This design was run with a modified .lib file in place of the original IHP SG13G2 PDK's. Gate delays, capacitances and power were changed (see the excerpt below), so these are not the results of the original IHP SG13G2. The PDK's .lef, .gds and wire RC files are unchanged.

File: src/rtl/calckit_pkg.sv
// -----------------------------------------------------------------------------
// calckit_pkg
// Shared definitions for the calculator datapath: matrix geometry limits,
// ASCII constants used by the text printer, the printer state encoding (also
// read by the top-level menu FSM for debug display) and small BCD helpers.
//
// Configuration macro: PRINT_DIMS_EN adds the ST_HDR state to the encoding.
// -----------------------------------------------------------------------------
package calckit_pkg;

  localparam int MAX_DIM    = 5;   // largest legal row/column count
  localparam int SLOT_WORDS = 32;  // words per physical matrix slot
  localparam int BCD_DIGITS = 5;   // enough for magnitudes up to 32768

  localparam logic [7:0] ASCII_SPACE = 8'h20;
  localparam logic [7:0] ASCII_MINUS = 8'h2D;
  localparam logic [7:0] ASCII_CR    = 8'h0D;
  localparam logic [7:0] ASCII_LF    = 8'h0A;
  localparam logic [7:0] ASCII_ZERO  = 8'h30;

  typedef enum logic [3:0] {
    ST_IDLE,
    ST_FETCH,
    ST_WAIT_MEM,
    ST_CONVERT,
    ST_EMIT_SIGN,
    ST_EMIT_DIG,
    ST_EMIT_SEP,
    ST_EMIT_CR,
    ST_EMIT_LF,
    ST_FINISH
`ifdef PRINT_DIMS_EN
    , ST_HDR
`endif
  } printer_state_e;

  // Digit at position pos, where position 0 is the most significant digit.
  function automatic logic [3:0] bcd_digit(input logic [4*BCD_DIGITS-1:0] bcd,
                                           input logic [2:0]              pos);
    bcd_digit = bcd[4*(BCD_DIGITS-1-int'(pos)) +: 4];
  endfunction

  // Position of the most significant non-zero digit; the units position when
  // the whole value is zero, so that zero still prints as a single '0'.
  function automatic logic [2:0] first_sig_digit(input logic [4*BCD_DIGITS-1:0] bcd);
    first_sig_digit = 3'(BCD_DIGITS-1);
    for (int i = BCD_DIGITS-2; i >= 0; i--) begin
      if (bcd_digit(bcd, 3'(i)) != 4'd0) first_sig_digit = 3'(i);
    end
  endfunction

endpackage

File: src/rtl/matrix_uart_printer_bin2bcd_seq.sv
// -----------------------------------------------------------------------------
// bin2bcd_seq
// Sequential shift-add-3 (double dabble) binary to BCD converter.
// One load cycle followed by DATA_W shift cycles; done_o pulses during the
// final shift cycle and bcd_o holds the result from the next cycle until the
// next start.
//
// Ports:
//   clk, rst_n  clock, asynchronous active-low reset
//   start_i     load request, honoured only while not busy
//   bin_i       unsigned binary input, DATA_W bits
//   busy_o      conversion in progress
//   done_o      high in the last shift cycle
//   bcd_o       BCD_DIGITS x 4-bit result, most significant digit highest
// -----------------------------------------------------------------------------
module bin2bcd_seq
  import calckit_pkg::*;
#(
  parameter int DATA_W = 16
) (
  input  logic                    clk,
  input  logic                    rst_n,
  input  logic                    start_i,
  input  logic [DATA_W-1:0]       bin_i,
  output logic                    busy_o,
  output logic                    done_o,
  output logic [4*BCD_DIGITS-1:0] bcd_o
);

  localparam int CNT_W = $clog2(DATA_W + 1);

  logic [DATA_W-1:0]       sh_q,   sh_d;
  logic [4*BCD_DIGITS-1:0] bcd_q,  bcd_d;
  logic [CNT_W-1:0]        cnt_q,  cnt_d;
  logic                    busy_q, busy_d;
  logic [4*BCD_DIGITS-1:0] adj;

  always_comb begin
    // NOTE: every signal written here gets a default first, so no path can
    // leave one unassigned and infer a latch.
    adj    = bcd_q;
    sh_d   = sh_q;
    bcd_d  = bcd_q;
    cnt_d  = cnt_q;
    busy_d = busy_q;

    // Digits of 5 or more would overflow past 9 when doubled; add 3 first.
    for (int i = 0; i < BCD_DIGITS; i++) begin
      if (bcd_q[4*i +: 4] >= 4'd5) adj[4*i +: 4] = bcd_q[4*i +: 4] + 4'd3;
    end

    if (!busy_q) begin
      if (start_i) begin
        sh_d   = bin_i;
        bcd_d  = '0;
        cnt_d  = CNT_W'(DATA_W);
        busy_d = 1'b1;
      end
    end else begin
      {bcd_d, sh_d} = {adj, sh_q} << 1;
      cnt_d         = cnt_q - CNT_W'(1);
      if (cnt_q == CNT_W'(1)) busy_d = 1'b0;
    end
  end

  always_ff @(posedge clk or negedge rst_n) begin
    if (!rst_n) begin
      sh_q   <= '0;
      bcd_q  <= '0;
      cnt_q  <= '0;
      busy_q <= 1'b0;
    end else begin
      // NOTE: non-blocking assignments so every register samples the values
      // from before the edge, independent of statement order.
      sh_q   <= sh_d;
      bcd_q  <= bcd_d;
      cnt_q  <= cnt_d;
      busy_q <= busy_d;
    end
  end

  assign busy_o = busy_q;
  assign done_o = busy_q && (cnt_q == CNT_W'(1));
  assign bcd_o  = bcd_q;

endmodule

File: src/rtl/matrix_uart_printer.sv
// -----------------------------------------------------------------------------
// matrix_uart_printer
// Reads one stored matrix from the matrix memory and streams it to the UART
// transmitter as ASCII: signed decimal elements, leading zeros suppressed,
// single spaces between elements, CR LF after each row, no trailing space.
//
// Ports:
//   sys_clk_in, sys_rst_n   clock, asynchronous active-low reset
//   start                   one-cycle print request (sampled in IDLE only)
//   slot, rows, cols        matrix location and shape, latched on start
//   busy, done, err         status; done/err are one-cycle pulses
//   mem_rd_en, mem_addr     read port towards the matrix memory
//   mem_rd_data             synchronous read data (1 cycle after mem_rd_en)
//   tx_data, tx_valid       byte towards the UART transmitter
//   tx_ready                transmitter accepts when tx_valid && tx_ready
//
// Configuration macro: PRINT_DIMS_EN emits a "<rows> <cols>\r\n" header line
// before the matrix data.
// -----------------------------------------------------------------------------
module matrix_uart_printer #(
  parameter int DATA_W     = 16,
  parameter int ADDR_W     = 11,
  parameter int SLOT_WORDS = calckit_pkg::SLOT_WORDS,
  parameter int MAX_DIM    = calckit_pkg::MAX_DIM
) (
  input  logic              sys_clk_in,
  input  logic              sys_rst_n,
  input  logic              start,
  input  logic [5:0]        slot,
  input  logic [2:0]        rows,
  input  logic [2:0]        cols,
  output logic              busy,
  output logic              done,
  output logic              err,
  output logic              mem_rd_en,
  output logic [ADDR_W-1:0] mem_addr,
  input  logic [DATA_W-1:0] mem_rd_data,
  output logic [7:0]        tx_data,
  output logic              tx_valid,
  input  logic              tx_ready
);

  import calckit_pkg::*;

  printer_state_e state_q, state_d;
  logic [5:0]        slot_q, slot_d;
  logic [2:0]        rows_q, rows_d;
  logic [2:0]        cols_q, cols_d;
  logic [2:0]        r_q,    r_d;
  logic [2:0]        c_q,    c_d;
  logic [4:0]        idx_q,  idx_d;   // running r*cols + c
  logic [DATA_W-1:0] val_q,  val_d;
  logic [2:0]        dig_q,  dig_d;
  logic              err_q,  err_d;
`ifdef PRINT_DIMS_EN
  logic [2:0]        hdr_q,  hdr_d;
`endif

  logic                    neg;
  logic [DATA_W-1:0]       mag;
  logic                    bcd_start, bcd_busy, bcd_done;
  logic [4*BCD_DIGITS-1:0] bcd;
  logic [2:0]              lead, pos;
  logic                    dims_ok, last_col, last_row;

  // Two's-complement negate; -32768 maps to 0x8000, read as unsigned 32768.
  assign neg = val_q[DATA_W-1];
  assign mag = neg ? (~val_q + DATA_W'(1)) : val_q;

  bin2bcd_seq #(.DATA_W(DATA_W)) u_bin2bcd (
    .clk     (sys_clk_in),
    .rst_n   (sys_rst_n),
    .start_i (bcd_start),
    .bin_i   (mag),
    .busy_o  (bcd_busy),
    .done_o  (bcd_done),
    .bcd_o   (bcd)
  );

  assign dims_ok  = (rows != 3'd0) && (cols != 3'd0) &&
                    (rows <= 3'(MAX_DIM)) && (cols <= 3'(MAX_DIM));
  assign last_col = (c_q == cols_q - 3'd1);
  assign last_row = (r_q == rows_q - 3'd1);

  // The BCD result only settles after the cycle that leaves CONVERT, so
  // leading zeros are skipped on the fly: dig_q restarts at 0 per element
  // and the emitted position is never above the first significant digit.
  assign lead = first_sig_digit(bcd);
  assign pos  = (dig_q < lead) ? lead : dig_q;

  assign mem_addr = ADDR_W'(slot_q * SLOT_WORDS) + ADDR_W'(idx_q);
  assign err      = err_q;

  always_comb begin
    state_d   = state_q;
    slot_d    = slot_q;
    rows_d    = rows_q;
    cols_d    = cols_q;
    r_d       = r_q;
    c_d       = c_q;
    idx_d     = idx_q;
    val_d     = val_q;
    dig_d     = dig_q;
    err_d     = 1'b0;
`ifdef PRINT_DIMS_EN
    hdr_d     = hdr_q;
`endif
    bcd_start = 1'b0;
    mem_rd_en = 1'b0;
    tx_valid  = 1'b0;
    tx_data   = 8'h00;
    busy      = (state_q != ST_IDLE) && (state_q != ST_FINISH);
    done      = 1'b0;

    unique case (state_q)
      ST_IDLE: begin
        if (start) begin
          if (dims_ok) begin
            slot_d = slot;
            rows_d = rows;
            cols_d = cols;
            r_d    = 3'd0;
            c_d    = 3'd0;
            idx_d  = 5'd0;
`ifdef PRINT_DIMS_EN
            hdr_d   = 3'd0;
            state_d = ST_HDR;
`else
            state_d = ST_FETCH;
`endif
          end else begin
            err_d = 1'b1;
          end
        end
      end

`ifdef PRINT_DIMS_EN
      ST_HDR: begin
        tx_valid = 1'b1;
        case (hdr_q)
          3'd0:    tx_data = ASCII_ZERO + 8'(rows_q);
          3'd1:    tx_data = ASCII_SPACE;
          3'd2:    tx_data = ASCII_ZERO + 8'(cols_q);
          3'd3:    tx_data = ASCII_CR;
          default: tx_data = ASCII_LF;
        endcase
        if (tx_ready) begin
          if (hdr_q == 3'd4) state_d = ST_FETCH;
          else               hdr_d   = hdr_q + 3'd1;
        end
      end
`endif

      ST_FETCH: begin
        mem_rd_en = 1'b1;
        state_d   = ST_WAIT_MEM;
      end

      ST_WAIT_MEM: begin
        val_d   = mem_rd_data;
        state_d = ST_CONVERT;
      end

      ST_CONVERT: begin
        bcd_start = !bcd_busy;
        if (bcd_done) begin
          dig_d   = 3'd0;
          state_d = neg ? ST_EMIT_SIGN : ST_EMIT_DIG;
        end
      end

      ST_EMIT_SIGN: begin
        tx_valid = 1'b1;
        tx_data  = ASCII_MINUS;
        if (tx_ready) state_d = ST_EMIT_DIG;
      end

      ST_EMIT_DIG: begin
        tx_valid = 1'b1;
        tx_data  = ASCII_ZERO + 8'(bcd_digit(bcd, pos));
        if (tx_ready) begin
          if (pos == 3'(BCD_DIGITS-1)) state_d = last_col ? ST_EMIT_CR : ST_EMIT_SEP;
          else                         dig_d   = pos + 3'd1;
        end
      end

      ST_EMIT_SEP: begin
        tx_valid = 1'b1;
        tx_data  = ASCII_SPACE;
        if (tx_ready) begin
          c_d     = c_q + 3'd1;
          idx_d   = idx_q + 5'd1;
          state_d = ST_FETCH;
        end
      end

      ST_EMIT_CR: begin
        tx_valid = 1'b1;
        tx_data  = ASCII_CR;
        if (tx_ready) state_d = ST_EMIT_LF;
      end

      ST_EMIT_LF: begin
        tx_valid = 1'b1;
        tx_data  = ASCII_LF;
        if (tx_ready) begin
          if (last_row) begin
            state_d = ST_FINISH;
          end else begin
            r_d     = r_q + 3'd1;
            c_d     = 3'd0;
            idx_d   = idx_q + 5'd1;
            state_d = ST_FETCH;
          end
        end
      end

      ST_FINISH: begin
        done    = 1'b1;
        state_d = ST_IDLE;
      end

      default: state_d = ST_IDLE;
    endcase
  end

  always_ff @(posedge sys_clk_in or negedge sys_rst_n) begin
    if (!sys_rst_n) begin
      state_q <= ST_IDLE;
      slot_q  <= '0;
      rows_q  <= '0;
      cols_q  <= '0;
      r_q     <= '0;
      c_q     <= '0;
      idx_q   <= '0;
      val_q   <= '0;
      dig_q   <= '0;
      err_q   <= 1'b0;
`ifdef PRINT_DIMS_EN
      hdr_q   <= '0;
`endif
    end else begin
      state_q <= state_d;
      slot_q  <= slot_d;
      rows_q  <= rows_d;
      cols_q  <= cols_d;
      r_q     <= r_d;
      c_q     <= c_d;
      idx_q   <= idx_d;
      val_q   <= val_d;
      dig_q   <= dig_d;
      err_q   <= err_d;
`ifdef PRINT_DIMS_EN
      hdr_q   <= hdr_d;
`endif
    end
  end

endmodule

File: config.mk
export PLATFORM = ihp-sg13g2
export DESIGN_NAME = matrix_uart_printer
export DESIGN_NICKNAME = d
export VERILOG_FILES = /design/src/rtl/calckit_pkg.sv /design/src/rtl/matrix_uart_printer_bin2bcd_seq.sv /design/src/rtl/matrix_uart_printer.sv
export SDC_FILE = /design/constraint.sdc
export NUM_CORES = 1
export LEC_CHECK = 0
export BUFFER_PORTS_ARGS = -buffer_cell sg13g2_buf_2
export CAP_MARGIN = 20
export CORE_MARGIN = 17
export CORE_UTILIZATION = 60
export DETAILED_ROUTE_END_ITERATION = 10
export HOLD_SLACK_MARGIN = 0.08
export LIB_FILES = /design/modified/sg13g2_stdcell_typ_1p20V_25C.lib
export PLACE_DENSITY = 0.84
export SLEW_MARGIN = 20
export SYNTH_ARGS = -nofsm -noshare
export SYNTH_HDL_FRONTEND = slang
export SYNTH_SLANG_ARGS = --single-unit
File: constraint.sdc
create_clock -name sys_clk_in -period 5.08 [get_ports sys_clk_in]
set_input_delay 0.508 -clock sys_clk_in [delete_from_list [all_inputs] [get_ports sys_clk_in]]
set_output_delay 0.508 -clock sys_clk_in [all_outputs]
set_load 0.03 [all_outputs]
File: ihp-sg13g2_excerpts/config.mk
# From ihp-sg13g2/config.mk (excerpt)
# The design's config.mk overrides what is set with ?=.
export DONT_USE_CELLS += \
sg13g2_lgcp_1 \
sg13g2_sighold \
sg13g2_slgcp_1 \
sg13g2_dfrbp_2
export MIN_ROUTING_LAYER    ?= Metal2
export MAX_ROUTING_LAYER    ?= Metal5
File: ihp-sg13g2_excerpts/tech.lef
# From ihp-sg13g2/lef/sg13g2_tech.lef (excerpt)
LAYER Metal2
  TYPE ROUTING ;
  DIRECTION VERTICAL ;
  PITCH 0.48 ;
  WIDTH 0.20 ;
END Metal2
LAYER Metal3
  TYPE ROUTING ;
  DIRECTION HORIZONTAL ;
  PITCH 0.42 ;
  WIDTH 0.20 ;
END Metal3
LAYER Metal4
  TYPE ROUTING ;
  DIRECTION VERTICAL ;
  PITCH 0.48 ;
  WIDTH 0.20 ;
END Metal4
LAYER Metal5
  TYPE ROUTING ;
  DIRECTION HORIZONTAL ;
  PITCH 0.42 ;
  WIDTH 0.20 ;
END Metal5
# From ihp-sg13g2/lef/sg13g2_stdcell.lef (excerpt)
SITE CoreSite
  CLASS CORE ;
  SIZE 0.48 BY 3.78 ;
END CoreSite
File: ihp-sg13g2_excerpts/setRC.tcl
# From ihp-sg13g2/setRC.tcl (excerpt)
# Resistance in kohm and capacitance in pF, per um of wire. Final timing uses extracted values instead.
set_layer_rc -layer Metal2 -resistance 2.53519E-03 -capacitance 1.69121E-04
set_layer_rc -layer Metal3 -resistance 1.54329E-03 -capacitance 1.82832E-04
set_layer_rc -layer Metal4 -resistance 6.31424E-04 -capacitance 1.66454E-04
set_layer_rc -layer Metal5 -resistance 6.84051E-04 -capacitance 8.57431E-05
set_wire_rc -signal -resistance 2.07259E-03 -capacitance 1.73072E-04
set_wire_rc -clock -resistance 2.48603E-03 -capacitance 1.44812E-04
File: ihp-sg13g2_excerpts/modified/cells.lib
/* Modified .lib (not the original IHP SG13G2 values) */
/* Excerpt of the modified library that the flow read. It holds, for a selection of cell families,
   the type with the most total area after synthesis of the first run. It also covers part of the
   worst setup path after synthesis of the first run. Some of that path's arcs have their delay
   table, with only the index points near the path's slews and loads. Of an arc's conditions, only
   those that set its delay on the path are kept. Further tables are examples, with their first few
   index points only. Everything else is left out. */
/* /design/modified/sg13g2_stdcell_typ_1p20V_25C.lib (modified) */
library (sg13g2_stdcell_typ_1p20V_25C) {
  delay_model : table_lookup;
  capacitive_load_unit (1,pf);
  leakage_power_unit : "1pW";
  time_unit : "1ns";
  voltage_unit : "1V";
  nom_voltage : 1.2;
  power_lut_template (POWER_7x7ds1) {
    variable_1 : input_transition_time;
    variable_2 : total_output_net_capacitance;
  }
  lu_table_template (TIMING_DELAY_7x7ds1) {
    variable_1 : input_net_transition;
    variable_2 : total_output_net_capacitance;
  }
  power_lut_template (passive_POWER_7x1ds1) {
    variable_1 : input_transition_time;
  }
  cell (sg13g2_a21oi_1) {
    area : 9.072;
    cell_leakage_power : 77.8444;
    pin (Y) {
      direction : "output";
      function : "!((A1*A2)+B1)";
      timing () {
        related_pin : "A2";
        timing_sense : negative_unate;
        timing_type : combinational;
        cell_rise (TIMING_DELAY_7x7ds1) {
          index_1 ("0.0186, 0.0966, 0.174");
          index_2 ("0.0234, 0.039, 0.0648");
          values ( \
            "0.257302, 0.381981, 0.58817", \
            "0.303099, 0.427972, 0.634091", \
            "0.341517, 0.467592, 0.673942" \
          );
        }
      }
    }
    pin (A1) {
      direction : "input";
      capacitance : 0.00316462;
    }
    pin (A2) {
      direction : "input";
      capacitance : 0.00320196;
    }
    pin (B1) {
      direction : "input";
      capacitance : 0.0030222;
    }
  }
  cell (sg13g2_and2_1) {
    area : 9.072;
    cell_leakage_power : 108.712;
    pin (X) {
      direction : "output";
      function : "(A*B)";
      timing () {
        related_pin : "B";
        timing_sense : positive_unate;
        timing_type : combinational;
        cell_rise (TIMING_DELAY_7x7ds1) {
          index_1 ("0.0966, 0.174");
          index_2 ("0.001, 0.0234");
          values ( \
            "0.154709, 0.260549", \
            "0.186747, 0.294409" \
          );
        }
      }
    }
    pin (A) {
      direction : "input";
      capacitance : 0.00221203;
    }
    pin (B) {
      direction : "input";
      capacitance : 0.00220642;
    }
  }
  cell (sg13g2_buf_1) {
    area : 7.2576;
    cell_leakage_power : 79.4282;
    pin (X) {
      direction : "output";
      function : "A";
    }
    pin (A) {
      direction : "input";
      capacitance : 0.00235393;
    }
  }
  cell (sg13g2_buf_8) {
    area : 23.5872;
    pin (X) {
      direction : "output";
      function : "A";
      timing () {
        related_pin : "A";
        timing_sense : positive_unate;
        timing_type : combinational;
        cell_fall (TIMING_DELAY_7x7ds1) {
          index_1 ("0.0186, 0.0966");
          index_2 ("0.001, 0.1872");
          values ( \
            "0.0863659, 0.17616", \
            "0.137271, 0.228723" \
          );
        }
      }
    }
    pin (A) {
      direction : "input";
      capacitance : 0.00890841;
    }
  }
  cell (sg13g2_dfrbpq_1) {
    area : 48.9888;
    cell_leakage_power : 214.417;
    pin (Q) {
      direction : "output";
      function : "IQ";
      timing () {
        related_pin : "CLK";
        timing_sense : non_unate;
        timing_type : rising_edge;
        cell_fall (TIMING_DELAY_7x7ds1) {
          index_1 ("0.0186, 0.0966");
          index_2 ("0.001, 0.0234");
          values ( \
            "0.22217, 0.30113", \
            "0.276327, 0.355468" \
          );
        }
      }
    }
    pin (CLK) {
      direction : "input";
      capacitance : 0.00240962;
      internal_power () {
        rise_power (passive_POWER_7x1ds1) {
          index_1 ("0.0186, 0.0966, 0.174");
          values ( \
            "0.0156865, 0.0151379, 0.0151754" \
          );
        }
      }
    }
    pin (D) {
      direction : "input";
      capacitance : 0.00123507;
    }
    pin (RESET_B) {
      direction : "input";
      capacitance : 0.00442539;
    }
    ff (IQ,IQN) {
      clear : "RESET_B'";
      clocked_on : "CLK";
      next_state : "D";
    }
  }
  cell (sg13g2_inv_1) {
    area : 5.4432;
    cell_leakage_power : 42.2121;
    pin (Y) {
      direction : "output";
      function : "!(A)";
      timing () {
        related_pin : "A";
        timing_sense : negative_unate;
        timing_type : combinational;
        cell_rise (TIMING_DELAY_7x7ds1) {
          index_1 ("0.0186, 0.0966, 0.174");
          index_2 ("0.001, 0.0234");
          values ( \
            "0.0263228, 0.108668", \
            "0.0509868, 0.163045", \
            "0.0633079, 0.206118" \
          );
        }
      }
    }
    pin (A) {
      direction : "input";
      capacitance : 0.00212191;
    }
  }
  cell (sg13g2_mux2_1) {
    area : 18.144;
    cell_leakage_power : 167.511;
    pin (X) {
      direction : "output";
      function : "(!S*A0)+(S*A1)";
      timing () {
        related_pin : "S";
        timing_sense : negative_unate;
        timing_type : combinational;
        when : "(A0 * !A1)";
        cell_fall (TIMING_DELAY_7x7ds1) {
          index_1 ("0.0186, 0.0966");
          index_2 ("0.001, 0.0234, 0.039");
          values ( \
            "0.198208, 0.292698, 0.34436", \
            "0.245949, 0.340336, 0.392172" \
          );
        }
      }
      internal_power () {
        related_pin : "S";
        rise_power (POWER_7x7ds1) {
          index_1 ("0.0186, 0.0966");
          index_2 ("0.001, 0.0234");
          values ( \
            "0.0111644, 0.0116326", \
            "0.0110521, 0.0114965" \
          );
        }
      }
    }
    pin (A0) {
      direction : "input";
      capacitance : 0.00289177;
    }
    pin (A1) {
      direction : "input";
      capacitance : 0.00299999;
    }
    pin (S) {
      direction : "input";
      capacitance : 0.00525232;
    }
  }
  cell (sg13g2_nand2_1) {
    area : 7.2576;
    cell_leakage_power : 56.8719;
    pin (Y) {
      direction : "output";
      function : "!(A*B)";
    }
    pin (A) {
      direction : "input";
      capacitance : 0.00213559;
    }
    pin (B) {
      direction : "input";
      capacitance : 0.00220381;
    }
  }
  cell (sg13g2_nand3_1) {
    area : 9.072;
    pin (Y) {
      direction : "output";
      function : "!(A*B*C)";
      timing () {
        related_pin : "B";
        timing_sense : negative_unate;
        timing_type : combinational;
        cell_fall (TIMING_DELAY_7x7ds1) {
          index_1 ("0.174, 0.3294");
          index_2 ("0.001, 0.0234");
          values ( \
            "0.115724, 0.305533", \
            "0.14345, 0.370232" \
          );
        }
      }
    }
    pin (A) {
      direction : "input";
      capacitance : 0.00213103;
    }
    pin (B) {
      direction : "input";
      capacitance : 0.00222702;
    }
    pin (C) {
      direction : "input";
      capacitance : 0.00220459;
    }
  }
  cell (sg13g2_nor2_1) {
    area : 7.2576;
    cell_leakage_power : 49.7541;
    pin (Y) {
      direction : "output";
      function : "!(A+B)";
    }
    pin (A) {
      direction : "input";
      capacitance : 0.00246295;
    }
    pin (B) {
      direction : "input";
      capacitance : 0.00236444;
    }
  }
  cell (sg13g2_nor4_2) {
    area : 21.7728;
    pin (Y) {
      direction : "output";
      function : "!(A+B+C+D)";
      timing () {
        related_pin : "A";
        timing_sense : negative_unate;
        timing_type : combinational;
        cell_rise (TIMING_DELAY_7x7ds1) {
          index_1 ("0.0186, 0.0966");
          index_2 ("0.001, 0.0468, 0.078");
          values ( \
            "0.16903, 0.586893, 0.867151", \
            "0.207723, 0.626422, 0.907686" \
          );
        }
      }
    }
    pin (A) {
      direction : "input";
      capacitance : 0.00466469;
    }
    pin (B) {
      direction : "input";
      capacitance : 0.0046309;
    }
    pin (C) {
      direction : "input";
      capacitance : 0.00459437;
    }
    pin (D) {
      direction : "input";
      capacitance : 0.00448252;
    }
  }
  cell (sg13g2_o21ai_1) {
    area : 9.072;
    cell_leakage_power : 73.4512;
    pin (Y) {
      direction : "output";
      function : "!((A1+A2)*B1)";
      timing () {
        related_pin : "A1";
        timing_sense : negative_unate;
        timing_type : combinational;
        cell_rise (TIMING_DELAY_7x7ds1) {
          index_1 ("0.0186, 0.0966");
          index_2 ("0.001, 0.0234, 0.039");
          values ( \
            "0.0755309, 0.252699, 0.374012", \
            "0.107744, 0.289316, 0.410949" \
          );
        }
      }
      internal_power () {
        related_pin : "B1";
        rise_power (POWER_7x7ds1) {
          index_1 ("0.0186, 0.0966, 0.174");
          index_2 ("0.001, 0.0234");
          values ( \
            "0.00169162, 0.0022046", \
            "0.00153842, 0.00196884", \
            "0.00168653, 0.00182435" \
          );
        }
      }
    }
    pin (A1) {
      direction : "input";
      capacitance : 0.00354013;
    }
    pin (A2) {
      direction : "input";
      capacitance : 0.00350763;
    }
    pin (B1) {
      direction : "input";
      capacitance : 0.00337011;
    }
  }
  cell (sg13g2_or2_1) {
    area : 9.072;
    cell_leakage_power : 54.0006;
    pin (X) {
      direction : "output";
      function : "(A+B)";
      timing () {
        related_pin : "A";
        timing_sense : positive_unate;
        timing_type : combinational;
        cell_rise (TIMING_DELAY_7x7ds1) {
          index_1 ("0.0186, 0.0966, 0.174");
          index_2 ("0.001, 0.0234, 0.039");
          values ( \
            "0.0907504, 0.196969, 0.266896", \
            "0.150584, 0.257645, 0.327658", \
            "0.18917, 0.297631, 0.367577" \
          );
        }
      }
    }
    pin (A) {
      direction : "input";
      capacitance : 0.00251812;
    }
    pin (B) {
      direction : "input";
      capacitance : 0.00234306;
    }
  }
  cell (sg13g2_tielo) {
    area : 7.2576;
    cell_leakage_power : 26.0316;
    pin (L_LO) {
      direction : "output";
      function : "0";
    }
  }
  cell (sg13g2_xor2_1) {
    area : 14.5152;
    cell_leakage_power : 101.649;
    pin (X) {
      direction : "output";
      function : "(A^B)";
      timing () {
        related_pin : "A";
        timing_sense : non_unate;
        timing_type : combinational;
        cell_rise (TIMING_DELAY_7x7ds1) {
          index_1 ("0.0186, 0.0966, 0.174");
          index_2 ("0.001, 0.0234, 0.039");
          values ( \
            "0.0645988, 0.209734, 0.309136", \
            "0.0960736, 0.246144, 0.34587", \
            "0.115335, 0.276793, 0.377354" \
          );
        }
      }
    }
    pin (A) {
      direction : "input";
      capacitance : 0.00419405;
    }
    pin (B) {
      direction : "input";
      capacitance : 0.003749;
    }
  }
}
Results with the modified .lib:
Word level (Yosys, flattened, before mapping) --
Index checks and enable logic that the tools add are counted.
Cells by class: $add $sub $neg 16, $lt $le $gt $ge 8, equality and inequality tests 25, shift operators 1, multiplexer cells 60, bitwise operators 1, reduce and logical (&&, ||, !) cells 24
Operators by type and width (count):
- two-way mux 4 bit | 14
- two-way mux 16 bit | 3
- two-way mux 3 bit | 16
- two-way mux 20 bit | 2
- case mux 4 bit (9 select lines) | 1
- two-way mux 5 bit | 7
- case mux 7 bit (5 select lines) | 1
- != test 2 bit, second input constant | 11
- greater-or-equal comparator 4 x 3 -> 1 bit, second input constant | 5
- nonzero test 4 bit | 5
- variable part select 20 x 6 -> 4 bit | 1
- adder 16 x 1 -> 16 bit, second input constant | 1
- adder 4 x 2 -> 4 bit, second input constant | 4
- equality test 4 x 3 -> 1 bit, second input constant | 4
- inverter 16 bit | 1
- case mux 5 bit (3 select lines) | 1
- two-way mux 1 bit | 12
- case mux 3 bit (2 select lines) | 2
- adder 11 x 5 -> 11 bit | 1
- adder 3 x 1 -> 3 bit, second input constant | 3
- case mux 3 bit (3 select lines) | 1
- AND reduction 9 bit | 1
- nonzero test 3 bit | 3
- equality test 4 x 2 -> 1 bit, second input constant | 2
- 23 further kinds | 33
Word-level totals: register bits after elaboration 89, input port bits 32, output and inout port bits 24, word-level logic and storage cells 149

Depth between registers and ports, before layout --
Gate-level depths: netlist of the first run.
depth after elaboration 11, gate-level depth with buffers 9, depth with buffers taken out 6

Cells and area by module --
From an unflattened synthesis of the first run, not the netlist that was laid out.
Unflattened totals: cell total of the unflattened synthesis 570, area, all modules 9298.6 µm²
Modules (own cells, without submodules):
- matrix_uart_printer | times used 1, cells each 325, area each 5258.0 µm², seq. area each 2302.5 µm²
- bin2bcd_seq | times used 1, cells each 245, area each 4040.6 µm², seq. area each 2057.5 µm²

Worst setup path before layout of the first run --
Ideal clock, no wire load.
kind flip-flop to output port, start point register u_bin2bcd.bcd_q[16], in the netlist u_bin2bcd.bcd_o[16], end point output port tx_data[2], arrival 1.947 ns, required time 4.572 ns, path slack 2.625 ns, cell stages (with the launch flop) 10, buffers on the path 3, path through dfrbpq_1 > buf_8 > nor4_2 > nand3_1 > buf_2 > o21ai_1 > and2_1 > buf_4 > mux2_1 > a21oi_1
Between the ends: longest elaborated chain between the ends 8
RTL lines:
- start: declaration | line matrix_uart_printer_bin2bcd_seq.sv:33 | logic [4*BCD_DIGITS-1:0] bcd_q, bcd_d;
- start signal: assignment | line matrix_uart_printer_bin2bcd_seq.sv:69 | bcd_q <= '0;
- start signal: assignment | line matrix_uart_printer_bin2bcd_seq.sv:76 | bcd_q <= bcd_d;
- nonzero test 4 bit | line calckit_pkg.sv:48 | if (bcd_digit(bcd, 3'(i)) != 4'd0) first_sig_digit = 3'(i);
- two-way mux 3 bit | line calckit_pkg.sv:48
- < comparator 3 bit | line matrix_uart_printer.sv:89 | assign pos = (dig_q < lead) ? lead : dig_q;
- two-way mux 3 bit | line matrix_uart_printer.sv:89
- subtractor 3 x 3 -> 4 bit | line calckit_pkg.sv:40 | bcd_digit = bcd[4*(BCD_DIGITS-1-int'(pos)) +: 4];
- variable part select 20 x 6 -> 4 bit * | line calckit_pkg.sv:40
- adder 6 x 4 -> 7 bit * | line matrix_uart_printer.sv:180 | tx_data = ASCII_ZERO + 8'(bcd_digit(bcd, pos));
- case mux 7 bit (5 select lines) * | line matrix_uart_printer.sv:115 | unique case (state_q)
- end: declaration | line matrix_uart_printer.sv:38 | output logic [7:0] tx_data,
Every way passes the cells marked *; elsewhere a longest branch is shown, timed or not.

Final worst setup path of the first run --
start point register u_bin2bcd.bcd_q[13], in the netlist u_bin2bcd.bcd_o[13], end point output port tx_data[3]
Between the ends: longest elaborated chain between the ends 9
RTL lines (line):
- nonzero test 4 bit | calckit_pkg.sv:48
- two-way mux 3 bit (2 in series) | calckit_pkg.sv:48
- < comparator 3 bit | matrix_uart_printer.sv:89
- two-way mux 3 bit | matrix_uart_printer.sv:89
- subtractor 3 x 3 -> 4 bit | calckit_pkg.sv:40
- variable part select 20 x 6 -> 4 bit * | calckit_pkg.sv:40
- adder 6 x 4 -> 7 bit * | matrix_uart_printer.sv:180
- case mux 7 bit (5 select lines) * | matrix_uart_printer.sv:115
Marked as above.

The excerpt's cells in the synthesized netlist of the first run --
Cells by type:
- dfrbpq_1 | count 89, total area 4360.0 µm²
- mux2_1 | count 44, total area 798.3 µm²
- o21ai_1 | count 85, total area 771.1 µm²
- nand2_1 | count 81, total area 587.9 µm²
- a21oi_1 | count 33, total area 299.4 µm²
- nor2_1 | count 38, total area 275.8 µm²
- buf_1 | count 30, total area 217.7 µm²
- nand3_1 | count 22, total area 199.6 µm²
- buf_8 | count 8, total area 188.7 µm²
- xor2_1 | count 13, total area 188.7 µm²
- nor4_2 | count 5, total area 108.9 µm²
- inv_1 | count 19, total area 103.4 µm²
- and2_1 | count 10, total area 90.7 µm²
- or2_1 | count 8, total area 72.6 µm²
- tielo | count 1, total area 7.3 µm²
- types not in the excerpt (25) | count 146, total area 1755.8 µm²
- total | count 632, total area 10025.9 µm²

Slew, load and delay along the worst setup path after synthesis of the first run --
Ideal clock, no wire load.
Launch: kind flip-flop to output port, clock arrival at the launching flip-flop 0.0000 ns
Arcs:
- dfrbpq_1 | pins CLK->Q, edges rise->fall, input transition 0.0000 ns, fanout 1, output load 0.0088 pF, cell delay 0.2366 ns
- buf_8 | pins A->X, edges fall->fall, input transition 0.0529 ns, fanout 8, output load 0.0232 pF, cell delay 0.1195 ns
- nor4_2 | pins A->Y, edges fall->rise, input transition 0.0348 ns, fanout 5, output load 0.0111 pF, cell delay 0.2693 ns
- nand3_1 | pins B->Y, edges rise->fall, input transition 0.2386 ns, fanout 1, output load 0.0027 pF, cell delay 0.1426 ns
- buf_2 | pins A->X, edges fall->fall, input transition 0.0906 ns, fanout 4, output load 0.0118 pF, cell delay 0.1497 ns
- o21ai_1 | pins A1->Y, edges fall->rise, input transition 0.0458 ns, fanout 3, output load 0.0069 pF, cell delay 0.1336 ns
- and2_1 | pins B->X, edges rise->rise, input transition 0.1296 ns, fanout 1, output load 0.0040 pF, cell delay 0.1827 ns
- buf_4 | pins A->X, edges rise->rise, input transition 0.0500 ns, fanout 7, output load 0.0270 pF, cell delay 0.1494 ns
- mux2_1 | pins S->X, edges rise->fall, input transition 0.0615 ns, fanout 1, output load 0.0032 pF, cell delay 0.2335 ns
- a21oi_1 | pins A2->Y, edges fall->rise, input transition 0.0531 ns, fanout 1, output load 0.0300 pF, cell delay 0.3303 ns
End of the path: arrival 1.9473 ns, required time 4.5720 ns, path slack 2.6247 ns

Results with the modified .lib:
==> run summary, run 1 <==
status: finished with violations
violated checks: max-fanout violations
synth unique cells: 40
vias in the first global route: 4566
Max Clk Rate: 0.296 GHz
final core occ: 66.4%
RSZ-0062 raised after global routing: no
IO Pins: 56
deepest clock path buffer count: 2
post-CTS setup buffer count: 0
setup_tns: 0 ps
clock-pin transition on the worst setup and hold timing paths: 50 ps
CTS buffer count: 17
Worst Setup End Kind: output pin
setup ws final: 1700 ps
min Tclk post-route: 3380 ps
drt first pass iters: 5
Final Cycle Share: 66.6%
largest area contributor in the netlist: dfrbpq_1
Core ar.: 0.0160 mm²
Main synth FF type: dfrbpq_1
Clock Latency Late Sink: 490 ps
gp weighted congestion: 0.518
critical path required time: 4570 ps
root buf cell: buf_4
synthesized area: 0.0100 mm²
worst path arrival time: 2880 ps
actual slew at the worst max-slew pin: 689 ps
Slew headroom: 72.5%
Mapped Cells: 632
MaxCap Viol Count: 0
final setup vio count: 0
total grt overflow: 0
fin cells: 704
Avg Synthesized Cell Area: 15.9 µm²
num rows: 33
clock sinks: 89
PD cells: 336 mW/mm²
critical path type: register to output pin
die area: 0.0267 mm²
top cells by area, synth: dfrbpq_1 (43%), mux2_1 (8.0%), o21ai_1 (7.7%), nand2_1 (5.9%), a21oi_1 (3.0%)
CTS tree: built
H-tree Lvls: 4
post-DP HPWL: 13.3 mm
Clock Skew: 5.52 ps
Critical Path Start Type: register
fin nets: 731
synthesis-stage register bit count: 89
via density per instance: 6.62
worst ir drop on vdd: 5.37 mV
die height: 163 µm
Initial Util: 62.5%
DRT Wirelength: 17.4 mm
tap cells: 0
Hold-fix buffers, CTS: 0
Filler cells: 756
placed cells: 680
Syn. warnings: 1
wire per inst: 24.7 µm
DRT antenna net count: 0
Iter 0 DRT Violations: 265
Die W: 163 µm
CP max FO: 8
Post-route DRC: 0
count of final hold-check violations: 0
GRT Overall Usage: 8.89%
via count: 4657
largest net degree at the start of global routing: 17
commonest cells after routing, fill and taps aside: dfrbpq_1 (89), o21ai_1 (85), nand2_1 (81), buf_2 (60), buf_1 (50)
Leakage: 200 nW
share of post-route cells with drive strength above 1: 12.9%
commonest non-fill, non-tap cell in the layout: dfrbpq_1
sequential share of the synthesized area: 43.5%
post_cts resized: 0
port bufs: 53
first-pass GRT wire length: 28.2 mm
initial antenna violation count: 0
ant diodes: 0
Hold Path Class: primary input to register
max-fanout violation count: 1
area share of the largest cell type after synthesis: 43.5%
area growth from synthesis to layout: 6.24%
Final Max Tran Viols: 0
pre-CTS setup slack: 2270 ps
## registers in the layout, summed over array words and instances, names as in the netlist
name and count:
u_bin2bcd.busy_o 1, slot_q 6, u_bin2bcd.bcd_o 20, r_q 3
idx_q 5, state_q 4, u_bin2bcd.cnt_q 5, dig_q 3
u_bin2bcd.sh_q 16, err 1, rows_q 3, cols_q 3
val_q 16, c_q 3
## power by group
| group | internal, W | switching, W |
|---|---|---|
| registers | 0.00193 | 0.000201 |
| clock network | 0.000233 | 0.000168 |
| logic | 0.000472 | 0.000577 |
## area by class of cell
cell class / count / area [µm²] / share of cell area (%)
multi-input combinational: 465 / 4860 / 45.6
sequential: 89 / 4360 / 40.9
timing repair buffer: 103 / 844 / 7.92
clock buffer: 24 / 455 / 4.28
inverter: 21 / 122 / 1.14
tie: 2 / 14.5 / 0.136
## layer usage
layer	track usage [%]	vias up	wire length, µm
Metal5	0	-	0
Metal4	0.241	0	888
Metal3	13.3	183	7230
Metal2	23.2	2069	9240
Metal1	-	2405	-
## through the flow
| stage | cell area (µm²) | power, W | hold slack [ps] |
|---|---|---|---|
| finish | 10700 | 0.00358 | 258 |
| CTS | 10700 | 0.00358 | 247 |
| detailed placement | 10200 | 0.00318 | 387 |
| floorplan | 10000 | 0.00298 | 367 |
| global placement | 10200 | 0.00312 | 378 |
| global route | 10700 | 0.00376 | 229 |
## worst paths after layout
kind / from / to / slack (ps) / cells after the start
max: u_bin2bcd.bcd_o[13] / tx_data[3] / 1700 / 8
min: start / err / 260 / 3
max reg2reg: state_q[0] / slot_q[4] / 2450 / 5
min reg2reg: u_bin2bcd.sh_q[0] / u_bin2bcd.sh_q[1] / 410 / 2
max in group asynchronous: sys_rst_n / u_bin2bcd.bcd_o[15] / 3360 / 5
min in group asynchronous: sys_rst_n / slot_q[3] / 340 / 1
## cells by family after synthesis
kind of cell	after synthesis	synth area share [%]
DFF	89	43.5
buffers and inverters	77	8.00
other	1	0.0724
AOI/OAI and AO/OA	153	15.1
and+or+nand+nor	244	21.9
xor gates and xnor gates	24	3.47
muxes	44	7.96
## worst max-delay path: stages, from the launching register on
cell      delay, ps
dfrbpq_1        260
buf_1           200
nor4_2          380
nand3_1         300
o21ai_1         220
and2_1          340
a221oi_1        200
or3_1           300
buf_2           180
## cells in the mapped netlist (2+ instances only)
master / number
dfrbpq_1: 89
o21ai_1: 85
nand2_1: 81
mux2_1: 44
nor2_1: 38
a21oi_1: 33
buf_1: 30
nand3_1: 22
inv_1: 19
nand2b_1: 16
nor3_1: 15
a22oi_1: 13
xor2_1: 13
a221oi_1: 12
xnor2_1: 11
and2_1: 10
a21o_1: 9
buf_2: 9
nand3b_1: 9
nor2b_1: 9
buf_8: 8
nand4_1: 8
or2_1: 8
buf_4: 7
nor4_1: 6
nor4_2: 5
and3_1: 4
or3_1: 3
and4_1: 2
buf_16: 2
or4_1: 2
or4_2: 2
Note: power is estimated with default switching activity, not from simulation.
==> run 2: changes to the inputs <==
- clock period: 5.08 -> 3.4 ns (I/O delays scaled with it)
Results with the modified .lib:
==> run summary, run 2 (synthesis gave the netlist of run 1 again) <==
pre-CTS setup slack: 750 ps (-1520 ps)
Metal3 Wirelength: 7.17 mm (-0.83%)
Metal4 routed WL: 793 µm (-11%)
MaxCap Viol Count: 0 (unchanged)
Post-route DRC: 0 (unchanged)
DRT Wirelength: 17.5 mm (+0.61%)
ant diodes: 0 (unchanged)
setup_tns: 0 ps (unchanged)
CP peak stage delay: 380 ps (about the same)
multi-input logic area: 0.00486 mm² (about the same)
via count: 4696 (+0.84%)
port bufs: 53 (unchanged)
via density per instance: 6.61 (about the same)
deepest clock path buffer count: 2 (unchanged)
r2r setup slk: 880 ps (-1570 ps)
Cell Chain, Critical Path: buf_1 > nor4_2 > nand3_1 > o21ai_1 > and2_2 > a221oi_1 > or3_1 > buf_2
worst path arrival time: 2820 ps (-60 ps)
Filler cells: 751 (-0.66%)
CTS tree: built
post-route cell area: 0.0107 mm² (+0.53%)
drt first pass iters: 4 (-1)
initial antenna violation count: 0 (unchanged)
first-pass GRT wire length: 28.4 mm (+0.82%)
Worst Setup End Kind: output pin
wire per inst: 24.6 µm (-0.24%)
H-tree Lvls: 4 (unchanged)
Iter 0 DRT Violations: 274 (+3.4%)
clock sinks: 89 (unchanged)
Reg-to-Reg End: idx_q[3]
actual slew at the worst max-slew pin: 770 ps (+80.5 ps)
Slew headroom: 69.3% (-3.2 points)
Final Cycle Share: 93.0%
placed cells: 685 (+0.74%)
DRT antenna net count: 0 (unchanged)
area growth from synthesis to layout: 6.80%
final setup vio count: 0 (unchanged)
fin cells: 710 (+0.85%)
root buf cell: buf_4
Core ar.: 0.0160 mm² (unchanged)
critical path required time: 3060 ps (-1510 ps)
min Tclk post-route: 3160 ps
post-DP HPWL: 13.5 mm (+1.6%)
Clock Skew: 4.48 ps (-1.04 ps)
CP max FO: 8 (unchanged)
commonest non-fill, non-tap cell in the layout: dfrbpq_1
Clock Latency Late Sink: 480 ps (about the same)
gp weighted congestion: 0.520 (+0.33%)
tap cells: 0 (unchanged)
CP max stage cell: nor4_2
Max Clk Rate: 0.316 GHz
max reg flops: 20 (unchanged)
GRT Overall Usage: 8.99% (+0.11 points)
commonest cells after routing, fill and taps aside: dfrbpq_1 (89), o21ai_1 (85), nand2_1 (81), buf_2 (61), buf_1 (54)
IO Pins: 56 (unchanged)
hold path startpoint: mem_rd_data[12]
CTS buffer count: 17 (unchanged)
WL Metal2: 9.50 mm (+2.8%)
Initial Util: 62.5% (unchanged)
share of post-route cells with drive strength above 1: 13.1% (+0.17 points)
die area: 0.0267 mm² (unchanged)
die height: 163 µm (unchanged)
hold path cells: 2 (-1)
largest net degree at the start of global routing: 17 (unchanged)
PD cells: 500 mW/mm² (+49%)
fin nets: 737 (+0.82%)
register area: 0.00436 mm² (unchanged)
critical path type: register to output pin
Hold Crit Endpoint: val_q[12]
setup ws final: 238 ps (-1460 ps)
violated checks: max-fanout violations
Critical Path Start Type: register
count of final hold-check violations: 0 (unchanged)
num rows: 33 (unchanged)
clock-pin transition on the worst setup and hold timing paths: 50 ps (about the same)
RSZ-0062 raised after global routing: no
total grt overflow: 0 (unchanged)
vias in the first global route: 4600 (+0.74%)
Final Max Tran Viols: 0 (unchanged)
post-placement cell area: 0.0102 mm² (+0.37%)
Hold Path Class: primary input to register
worst ir drop on vdd: 5.28 mV (-1.6%)
Worst R2R Start: state_q[1]
Die W: 163 µm (unchanged)
status: finished with violations
max-fanout violation count: 1 (unchanged)
Reg2Reg Depth: 7 (+2)
Leakage: 199 nW (-0.76%)
[run 2: cell types whose count changed in the layout (fill, tap and decap cells not counted)]
cell	change
buf_2	+1
and2_2	+1
and2_1	-1
dlygate4sd3_1	+1
buf_1	+4
[run 2: where the power goes]
part / internal [W] / switching [W]
clock: 0.000347 / 0.000250
sequential: 0.00288 / 0.000287
combinational: 0.000712 / 0.000879
total: 0.00394 / 0.00142
[run 2: final cells by class]
cell class                      instances  share of cell area [%]
Clock buffer                           24                    4.25
Multi-Input combinational cell        465                    45.4
Tie cell                                2                   0.136
Inverter                               21                    1.14
Timing Repair Buffer                  109                    8.39
Sequential cell                        89                    40.7
[run 2: worst max-delay path, delay by kind of cell, from the launching register on]
| kind | cells | cell delay, ps |
|---|---|---|
| buf+inv | 2 | 380 |
| compound gates | 2 | 410 |
| simple gates | 4 | 1290 |
| flops | 1 | 270 |
[run 2: how the worst max path moves through the flow]
| stage | start | to | slack (ps) | cells past startpoint |
|---|---|---|---|---|
| final | u_bin2bcd.bcd_o[13] | tx_data[3] | 240 | 8 |
| after global routing | u_bin2bcd.bcd_o[13] | tx_data[3] | 60 | 8 |
| after CTS | u_bin2bcd.bcd_o[13] | tx_data[3] | 200 | 8 |
| after detailed placement | u_bin2bcd.bcd_o[13] | tx_data[3] | 750 | 8 |
| after global placement | u_bin2bcd.bcd_o[13] | tx_data[1] | 880 | 8 |
| after floorplan | u_bin2bcd.bcd_o[16] | tx_data[2] | 1110 | 9 |
[run 2: metrics by stage]
stage               hold WS, ps  util (%)  total power [W]
finish                      135      66.7          0.00536
global route               83.9      66.7          0.00562
CTS                         111      66.7          0.00535
detailed placement          389      63.8          0.00475
global placement            386      63.8          0.00467
floorplan                   367         -          0.00445
[run 2: what timing repair did]
action                     in CTS  in global routing
hold endpoints to repair        1                  0
setup buffers                   0                  0
hold buffers                    1                  0
resized for setup               0                  1
setup endpoints to repair       0                  1
[run 2: metal layers]
| metal | track usage [%] | part of all wire (%) | vias up |
|---|---|---|---|
| Metal5 | 0 | 0 | - |
| Metal3 | 12.9 | 41 | 166 |
| Metal1 | - | - | 2418 |
| Metal4 | 0.155 | 4.5 | 0 |
| Metal2 | 24.3 | 54 | 2112 |
